**config.mk**
```make
export PLATFORM = ihp-sg13g2
export DESIGN_NAME = gf2_poly_div_128
export DESIGN_NICKNAME = d
export VERILOG_FILES = /design/src/rtl/gf2_poly_div_128.sv
export SDC_FILE = /design/constraint.sdc
export NUM_CORES = 1
export LEC_CHECK = 0
export BUFFER_PORTS_ARGS = -buffer_cell sg13g2_buf_2
export CAP_MARGIN = 0
export CORE_ASPECT_RATIO = 1.5
export CORE_UTILIZATION = 30
export CTS_CLUSTER_DIAMETER = 40
export CTS_CLUSTER_SIZE = 7
export DETAILED_ROUTE_END_ITERATION = 12
export MAX_ROUTING_LAYER = Metal4
export PLACE_DENSITY = 0.52
export SLEW_MARGIN = 40
export SYNTH_ARGS = -nofsm -noshare
export SYNTH_HDL_FRONTEND = slang
export SYNTH_SLANG_ARGS = --single-unit
```
**constraint.sdc**
```tcl
create_clock -name clk -period 2.4 [get_ports clk]
set_input_delay 0.24 -clock clk [delete_from_list [all_inputs] [get_ports clk]]
set_output_delay 0.24 -clock clk [all_outputs]
set_load 0.1 [all_outputs]
```
**src/rtl/gf2_poly_div_128.sv**
```systemverilog
`default_nettype none
// +---------------------------------------------------------------------------+
// | Module      : gf2_poly_div_128                                            |
// | Description : Sequential GF(2)[x] polynomial divider, 128-bit dividend by |
// |               64-bit divisor. One dividend bit is shifted in per cycle.   |
// |               Macro GF2_DIV_QUOT_EN builds the quotient register; without |
// |               it the block only reduces (quotient reads as zero).         |
// | Revision    : 1.0  initial release                                        |
// +---------------------------------------------------------------------------+
module gf2_poly_div_128 (
  input  logic         clk,
  input  logic         rst_n,
  input  logic         in_valid,
  output logic         in_ready,
  input  logic [127:0] dividend,
  input  logic [63:0]  divisor,
  output logic         out_valid,
  input  logic         out_ready,
  output logic [127:0] quotient,
  output logic [63:0]  remainder,
  output logic         div_zero
);

  typedef enum logic [1:0] {
    IDLE = 2'd0,
    BUSY = 2'd1,
    DONE = 2'd2
  } state_t;

  state_t        state_q, state_d;
  logic [127:0]  a_q, a_d;
  logic [63:0]   b_q, b_d;
  logic [5:0]    degb_q, degb_d;
  logic [6:0]    cnt_q, cnt_d;
  logic [63:0]   rem_q, rem_d;
  logic          dz_q, dz_d;

  logic [5:0]    degb_w;
  logic [63:0]   t_w;
  logic          qbit_w;
  logic          accept_w;

  // Degree of the incoming divisor: index of its highest set bit.
  always_comb begin
    degb_w = 6'd0;
    for (int i = 0; i < 64; i++) begin
      if (divisor[i]) degb_w = i[5:0];
    end
  end

  assign accept_w = in_valid && (state_q == IDLE);
  // Shift the next dividend bit into the partial remainder; its top bit
  // (at the divisor degree) decides whether the divisor is subtracted.
  assign t_w      = {rem_q[62:0], a_q[cnt_q]};
  assign qbit_w   = t_w[degb_q];

  // Next-state, handshake outputs and remainder datapath.
  always_comb begin
    state_d   = state_q;
    a_d       = a_q;
    b_d       = b_q;
    degb_d    = degb_q;
    cnt_d     = cnt_q;
    rem_d     = rem_q;
    dz_d      = dz_q;
    in_ready  = 1'b0;
    out_valid = 1'b0;
    case (state_q)
      IDLE: begin
        in_ready = 1'b1;
        if (in_valid) begin
          a_d    = dividend;
          b_d    = divisor;
          degb_d = degb_w;
          rem_d  = 64'd0;
          cnt_d  = 7'd127;
          if (divisor == 64'd0) begin
            dz_d    = 1'b1;
            state_d = DONE;
          end else begin
            dz_d    = 1'b0;
            state_d = BUSY;
          end
        end
      end
      BUSY: begin
        rem_d = qbit_w ? (t_w ^ b_q) : t_w;
        cnt_d = cnt_q - 7'd1;
        if (cnt_q == 7'd0) state_d = DONE;
      end
      DONE: begin
        out_valid = 1'b1;
        if (out_ready) state_d = IDLE;
      end
      default: state_d = IDLE;
    endcase
  end

  // State and datapath registers; reset aborts any operation in flight.
  always_ff @(posedge clk or negedge rst_n) begin
    if (!rst_n) begin
      state_q <= IDLE;
      a_q     <= 128'd0;
      b_q     <= 64'd0;
      degb_q  <= 6'd0;
      cnt_q   <= 7'd0;
      rem_q   <= 64'd0;
      dz_q    <= 1'b0;
    end else begin
      state_q <= state_d;
      a_q     <= a_d;
      b_q     <= b_d;
      degb_q  <= degb_d;
      cnt_q   <= cnt_d;
      rem_q   <= rem_d;
      dz_q    <= dz_d;
    end
  end

`ifdef GF2_DIV_QUOT_EN
  logic [127:0] quo_q, quo_d;

  // Quotient collects one decision bit per step, MSB first.
  always_comb begin
    quo_d = quo_q;
    if (accept_w)              quo_d = 128'd0;
    else if (state_q == BUSY)  quo_d = {quo_q[126:0], qbit_w};
  end

  // Quotient shift register.
  always_ff @(posedge clk or negedge rst_n) begin
    if (!rst_n) quo_q <= 128'd0;
    else        quo_q <= quo_d;
  end

  assign quotient = quo_q;
`else
  assign quotient = 128'd0;
`endif

  assign remainder = rem_q;
  assign div_zero  = dz_q;

endmodule
`default_nettype wire

```
[Yosys cells after proc, flatten, opt, wreduce, memory -nomap -nowiden]
Cells that the tools add are included.
Storage, ports and cells
  bits in registers: 272
  input port bits: 196
  logic and storage cells: 103
Cells by class
  $add $sub $neg: 1
  order comparisons: 2
  eq/ne operators: 5
  multiplexer cells: 80
  bitwise gates (word level): 1
  reductions and logical operators: 7
Operators by type and width (number)
  6-bit two-way mux: 61
  64-bit two-way mux: 2
  64-bit case mux with 2 select lines: 1
  64-bit logical NOT: 1
  64-bit bitwise XOR: 1
  7-bit case mux with 2 select lines: 1
  2-bit two-way mux: 5
  7-bit by 8-bit less-than comparator with 1-bit output, second input constant: 1
  1-bit binary-select mux with 7-bit select: 1
  7-bit logical NOT: 1
  6-bit by 7-bit less-than comparator with 1-bit output, second input constant: 1
  7-bit two-way mux: 1
  7-bit by 1-bit subtractor with 7-bit output, second input constant: 1
  1-bit binary-select mux with 6-bit select: 1
  1-bit two-way mux: 6
  2-bit != test, second input constant: 3
  2-bit case mux with 3 select lines: 1
  2-bit AND reduction: 2
  3-bit AND reduction: 1
  2-bit by 1-bit == test with 1-bit output, second input constant: 1
  2-bit == test, second input constant: 1
  2-bit logical NOT: 1
  2-bit nonzero test: 1

[Depth between registers and ports, before layout]
Gate-level depths: netlist of the first run.
  word-level depth: 63
  depth in mapped cells: 14
  mapped depth without buffers: 9

[Least setup slack after synthesis of the first run]
No wires, ideal clock.
  kind: reg-to-reg
  from: reg state_q[1]
  to: reg a_q[29]
  setup time: 122 ps
  arrival: 1724 ps
  required time: 2278 ps
  slack: 554 ps
  cell stages (with the launch flop): 7
  period minus slack after synthesis: 1846 ps
  cells stage by stage: dfrbpq_1 > nor2_1 > and2_1 > buf_1 > buf_1 > buf_1 > mux2_1
On the way
  cells in the longest elaborated chain, start to end: 2
Ends and longest elaborated chain
  start: declaration: RTL line 30  | state_t state_q, state_d;
  start signal: assignment: RTL line 110  | state_q <= state_d;
  2-bit logical NOT: RTL line 68  | case (state_q)
  2-bit AND reduction (no line)
  end signal: assignment: RTL line 103  | a_q <= 128'd0;
  end signal: assignment: RTL line 111  | a_q <= a_d;
  end: declaration: RTL line 31  | logic [127:0] a_q, a_d;
No other way between the ends.
A chain may end at the register's enable or synchronous reset.

[Final worst setup path of the first run]
  from: reg cnt_q[2]
  to: reg rem_q[19] (netlist: remainder[19])
On the way
  cells in the longest elaborated chain, start to end: 6
Ends and longest elaborated chain
  start: declaration: RTL line 34  | logic [6:0] cnt_q, cnt_d;
  start signal: assignment: RTL line 114  | cnt_q <= cnt_d;
  1-bit binary-select mux with 7-bit select: RTL line 54  | assign t_w = {rem_q[62:0], a_q[cnt_q]};
  1-bit two-way mux (not written as such): RTL line 54
  1-bit binary-select mux with 6-bit select: RTL line 55  | assign qbit_w = t_w[degb_q];
  1-bit two-way mux (not written as such): RTL line 55
  64-bit two-way mux: RTL line 87  | rem_d = qbit_w ? (t_w ^ b_q) : t_w;
  64-bit case mux with 2 select lines: RTL line 68
  end signal: assignment: RTL line 115  | rem_q <= rem_d;
  end: declaration: RTL line 35  | logic [63:0] rem_q, rem_d;
No other way between the ends. The select of a mux whose other input is x is not followed.

==> flow_summary.yaml, run 1 <==
outcome:
  status: "finished clean"
clock_network:
  insertion_delay_ns: 0.29
  cts.path.max_buffers: 3
  ctsHoldBuffers: 0
  clk_pin_slew_ns: 0.02
  cts_root_buf: "buf_16"
  cts.htree.levels: 3
  cts_tree: "built"
  cts-buffers-inserted: 60
  cts_sinks: 272
synth:
  synth_compound_area_share_pct: 5.662
  yosys_register_bits: 272
  ys_warn_count: 1
  synth_xor_area_share_pct: 3.540
  netlist_instances: 1278
  avgSynthCellArea_um2: 20.53
  yosys.area.top_type: "dfrbpq_1"
  synth_comb_area_leader: "multiplexers"
  synthMuxAreaShare_pct: 20.11
  yosysUniqueCellTypes: 38
  syn_area_um2: 26240
  yosys-top-cells-area: "dfrbpq_1 51%, mux2_1 13%, mux4_1 6.8%"
  yosysSeqAreaShare_pct: 50.78
  synth_ff_type: "dfrbpq_1"
  synthSimpleGateAreaFrac_pct: 10.71
  yosysTopAreaCellShare_pct: 50.78
floorplan:
  die_h_um: 397.2
  boundaryPins: 391
  rows: 95
  die_w_um: 276.5
  dieArea_um2: 109800
  tapcell.inserted: 0
  core_um2: 86530
  start_util_pct: 30.33
worst_hold_path:
  hp-start: "dividend[112]"
  hp-class: "input pin to flop"
power:
  ir_worst_vdd_uv: 6985
  powerDensity_nw_per_um2: 789.1
  leakage_nw: 3628
  fin_total_pwr_mw: 25.34
final_layout:
  layout_common_cells: "276 x buf_2, 272 x dfrbpq_1, 191 x mux2_1"
  nets: 1879
  n_antenna_cell: 0
  num-fill-cells: 5384
  multi_input_area_um2: 10500
  final_common_cell: "buf_2"
  sequential_cell_area_um2: 13330
  area_delta_synth_final_pct: 22.39
  drive_gt1_share_pct: 26.43
routing:
  drt_iter0_drc: 470
  avgViaCountPerCell: 5.886
  drc: 0
  drt_first_pass_iters: 4
  wl_per_cell_um: 37.26
  num_vias: 10110
  totalWireLength_um: 64010
  drt.antenna.violating_nets: 0
global_routing:
  grt_start_max_net_pins: 9
  grt_antenna_before_repair: 0
  grt_usage_pct: 10.37
  grt_pass1_wl_um: 91610
  grt_pass1_vias: 11100
  overflow: 0
setup_path:
  r2r-start: "cnt_q[2]"
  critPathSlowestCell: "mux4_1"
  critical_path_class: "flop to flop"
  cp-start-kind: "flop"
  critPathMaxStageDelay_ns: 0.26
  path_common_cell: "buf_4"
  critPathMaxFanout: 8
  end_kind: "flop"
  cp.required_ns: 2.55
  arrival_ns: 2.41
  cp_top_family: "buffers and inverters"
  crit_path_start: "cnt_q[2]"
  path_cells: "buf_2, buf_4, mux4_1, mux2_1, a22oi_1, and4_2, a221oi_1, buf_8, a21o_2, buf_4, buf_4, nand2_2, xor2_1, o21ai_1"
  crit_buf_inv: 5
timing:
  finalSetupViolations: 0
  relSlewSlack_pct: 80.79
  rsz0062_at_grt: "no"
  holdWs_ns: 0.1481
  period_share_pct: 94.08
  tns_ns: 0
  report.final.hold_viol_count: 0
  period_needed_ns: 2.258
  slew_viol_final: 0
  worst_pin_slew_ns: 0.4817
  max_freq_ghz: 0.4429
  worst_clock_skew_ns: 0.01183
  drv_fanout: 0
placement:
  dp_hpwl_um: 52610
  place.port_buffers: 262
  globalplace.congestion: 0.7121
job:
  cap_violations: 0
## area by class of cell
cell class              count  area share (%)
clock buffers              77           10.13
tie cells                 128           2.893
repair buffers            421           11.81
multi-input cells         770           32.70
clock inverters            20          0.4576
inverters                  30          0.5198
flip-flops and latches    272           41.49
## through the flow
stage               area, um2  setup WS, ns  cells  utilization, %
global route            32110      0.008454   1718           37.11
global placement        28670       0.05363   1620           33.13
floorplan               27160        0.5540   1405               -
finish                  32110        0.1421   1718           37.11
detailed placement      28670    -0.0006475   1620           33.13
CTS                     32090        0.1061   1718           37.09
## per-layer routing
metal	up-vias	global-route usage, %	wire length, um
Metal5	-	-	0
Metal4	0	0.1047	1055
Metal3	137	11.94	28520
Metal2	4652	18.64	34440
Metal1	5324	-	-
## worst paths after layout
| kind | to | slack [ns] | cells after the start |
|---|---|---|---|
| setup / recovery | remainder[19] | 0.14 | 14 |
| hold / removal | a_q[112] | 0.15 | 2 |
| setup reg to reg | remainder[19] | 0.14 | 14 |
| hold reg to reg | remainder[63] | 0.28 | 2 |
| max in group asynchronous | a_q[19] | 1.34 | 4 |
| min in group asynchronous | a_q[51] | 0.24 | 1 |
## cells by family (layout without fill, tap and decap cells)
| group | after synthesis | after routing |
|---|---|---|
| buffers and inverters | 235 | 548 |
| AOI/OAI and AO/OA | 157 | 157 |
| muxes | 239 | 239 |
| other | 1 | 128 |
| DFF | 272 | 272 |
| and+or+nand+nor | 310 | 310 |
| xor gates and xnor gates | 64 | 64 |
## sequential cells by signal (all words and copies together), names as in the netlist
signal and flops:
degb_q 6, b_q 64, remainder 64, a_q 128
cnt_q 7, state_q 2, div_zero 1
## repair_timing
item / CTS / global route
pin swaps: 1 / 1
resized for setup: 0 / 5
setup buffers: 1 / 0
setup endpoints to repair: 1 / 7
gates cloned: 0 / 0
## cells in the mapped netlist (19+ instances only)
| cell | n |
|---|---|
| o21ai_1 | 115 |
| a21oi_1 | 25 |
| dfrbpq_1 | 272 |
| nor4_1 | 26 |
| inv_1 | 28 |
| nor3_1 | 19 |
| buf_1 | 162 |
| nor2_1 | 33 |
| mux2_1 | 191 |
| mux4_1 | 47 |
| xor2_1 | 64 |
| nand2_1 | 98 |
| nand2_2 | 60 |
## worst register-to-register path: stages, from the launching register on
cell and delay, ns:
dfrbpq_1 0.21, buf_2 0.18, buf_4 0.17, mux4_1 0.27, mux2_1 0.14, a22oi_1 0.08
and4_2 0.21, a221oi_1 0.06, buf_8 0.11, a21o_2 0.22, buf_4 0.14, buf_4 0.11
nand2_2 0.04, xor2_1 0.10, o21ai_1 0.08
## where the power goes
part	internal, mW	switching [mW]
clock network	4.36	1.74
registers	9.25	1.10
logic	3.91	4.98
Power figures use the tool's default switching activity.
==> inputs of run 2 (changes only) <==
- SETUP_SLACK_MARGIN: not set -> 0.2
- TNS_END_PERCENT: not set -> 20
==> run 2 against run 1 <==
Against the previous run:
- register-to-register slack better by 0.14 ns
- clock skew barely moved
- utilization up 0.24 points
- critical path type unchanged
- highest routed layer unchanged
==> flow_summary.yaml, run 2 (synthesized netlist as in run 1, its figures left out) <==
outcome:
  status: "finished clean"
clock_network:
  cts_root_buf: "buf_16"
  ctsHoldBuffers: 0
  cts.htree.levels: 3
  cts_sinks: 272
  clk_pin_slew_ns: 0.02
  cts-buffers-inserted: 60
  cts_tree: "built"
  cts.path.max_buffers: 3
  insertion_delay_ns: 0.29
final_layout:
  n_antenna_cell: 0
  drive_gt1_share_pct: 26.74
  final_core_util_pct: 37.36
  max_flop_register: "a_q"
  nets: 1885
  area_delta_synth_final_pct: 23.18
  layout_common_cells: "277 x buf_2, 271 x dfrbpq_1, 189 x mux2_1"
  final_common_cell: "buf_2"
  largest_reg_flops: 128
placement:
  globalplace.congestion: 0.7121
  place.port_buffers: 262
  dp_slack_ns: -0.0006475
  dp_hpwl_um: 52610
timing:
  period_share_pct: 88.28
  drv_fanout: 0
  period_needed_ns: 2.119
  worst_clock_skew_ns: 0.01144
  finalSetupViolations: 0
  tns_ns: 0
  report.final.hold_viol_count: 0
  timing.final.ws_setup_ns: 0.2813
  slew_viol_final: 0
  rsz0062_at_grt: "yes"
  relSlewSlack_pct: 81.07
  max_freq_ghz: 0.4720
  worst_pin_slew_ns: 0.4747
setup_path:
  cp-start-kind: "flop"
  critPathMaxStageDelay_ns: 0.26
  critPathMaxFanout: 8
  crit_buf_inv: 5
  critPathSlowestCell: "mux4_1"
  cp.depth: 14
  cp_top_family: "buffers and inverters"
  reg2regPathDepth: 14
  path_cells: "buf_8, buf_4, mux4_1, mux2_1, a22oi_1, and4_2, a221oi_1, buf_8, a21o_2, buf_8, buf_2, nand2_2, xor2_1, o21ai_1"
  critical_path_class: "flop to flop"
  path_common_cell: "buf_8"
  arrival_ns: 2.28
  cp.required_ns: 2.56
  end_kind: "flop"
floorplan:
  tapcell.inserted: 0
  die_h_um: 397.2
  boundaryPins: 391
  core_um2: 86530
  dieArea_um2: 109800
  start_util_pct: 30.33
  die_w_um: 276.5
  rows: 95
global_routing:
  grt_pass1_wl_um: 91670
  grt_start_max_net_pins: 9
  grt_pass1_vias: 11100
  grt_antenna_before_repair: 0
  grt_usage_pct: 10.38
  overflow: 0
routing:
  num_vias: 10130
  drt_first_pass_iters: 6
  drt.antenna.violating_nets: 0
  totalWireLength_um: 64180
  drc: 0
  drt_iter0_drc: 458
  wl_per_cell_um: 37.23
  avgViaCountPerCell: 5.878
power:
  ir_worst_vdd_uv: 6930
  leakage_nw: 3620
  fin_total_pwr_mw: 25.67
  powerDensity_nw_per_um2: 794.1
job:
  cap_violations: 0
worst_hold_path:
  hp-class: "input pin to flop"
  holdPathStages: 2
run 2: cell types whose count changed in the layout (fill, tap and decap cells not counted), sizes merged:
| cell | delta |
|---|---|
| buf | +6 |
run 2: stage by stage:
| step | hold WS [ns] | cell area, um2 | std cells |
|---|---|---|---|
| finish | 0.1478 | 32320 | 1724 |
| global route | 0.07269 | 32320 | 1724 |
| CTS | 0.08790 | 32150 | 1719 |
| detailed placement | 0.2777 | 28670 | 1620 |
| global placement | 0.2755 | 28670 | 1620 |
| floorplan | 0.2626 | 27160 | 1405 |
run 2: cell type report:
class,instances,area (um2)
clock inverters,20,147.0
multi-input cells,770,10510
clock buffers,77,3253
tie cells,128,929.0
flip-flops and latches,272,13330
fillers,5372,54210
inverters,30,166.9
repair buffers,427,3993
run 2: final timing paths:
check | to | startpoint | slack, ns
max in group asynchronous | a_q[19] | rst_n | 1.34
min | a_q[112] | dividend[112] | 0.15
max reg2reg | remainder[33] | cnt_q[2] | 0.28
max | remainder[33] | cnt_q[2] | 0.28
min in group asynchronous | a_q[51] | rst_n | 0.24
min reg2reg | remainder[63] | remainder[63] | 0.28
run 2: timing repair:
action,4_1_cts,5_1_grt
cloned,0,0
pin swaps,2,5
gates resized for setup,8,14
setup buffers,2,5
endpoints found under the setup margin,60,56
run 2: where the power goes:
group	internal (mW)	switching (mW)
clock	4.36	1.74
combinational	4.18	5.03
sequential	9.25	1.11
run 2: per-layer routing:
metal / wire length [um] / vias to the layer above / track usage [%] / part of all wire (%)
Metal1: - / 5331 / - / -
Metal2: 34570 / 4670 / 18.68 / 54
Metal3: 28550 / 133 / 11.94 / 44
Metal4: 1058 / 0 / 0.1047 / 1.6
Metal5: 0 / - / - / 0
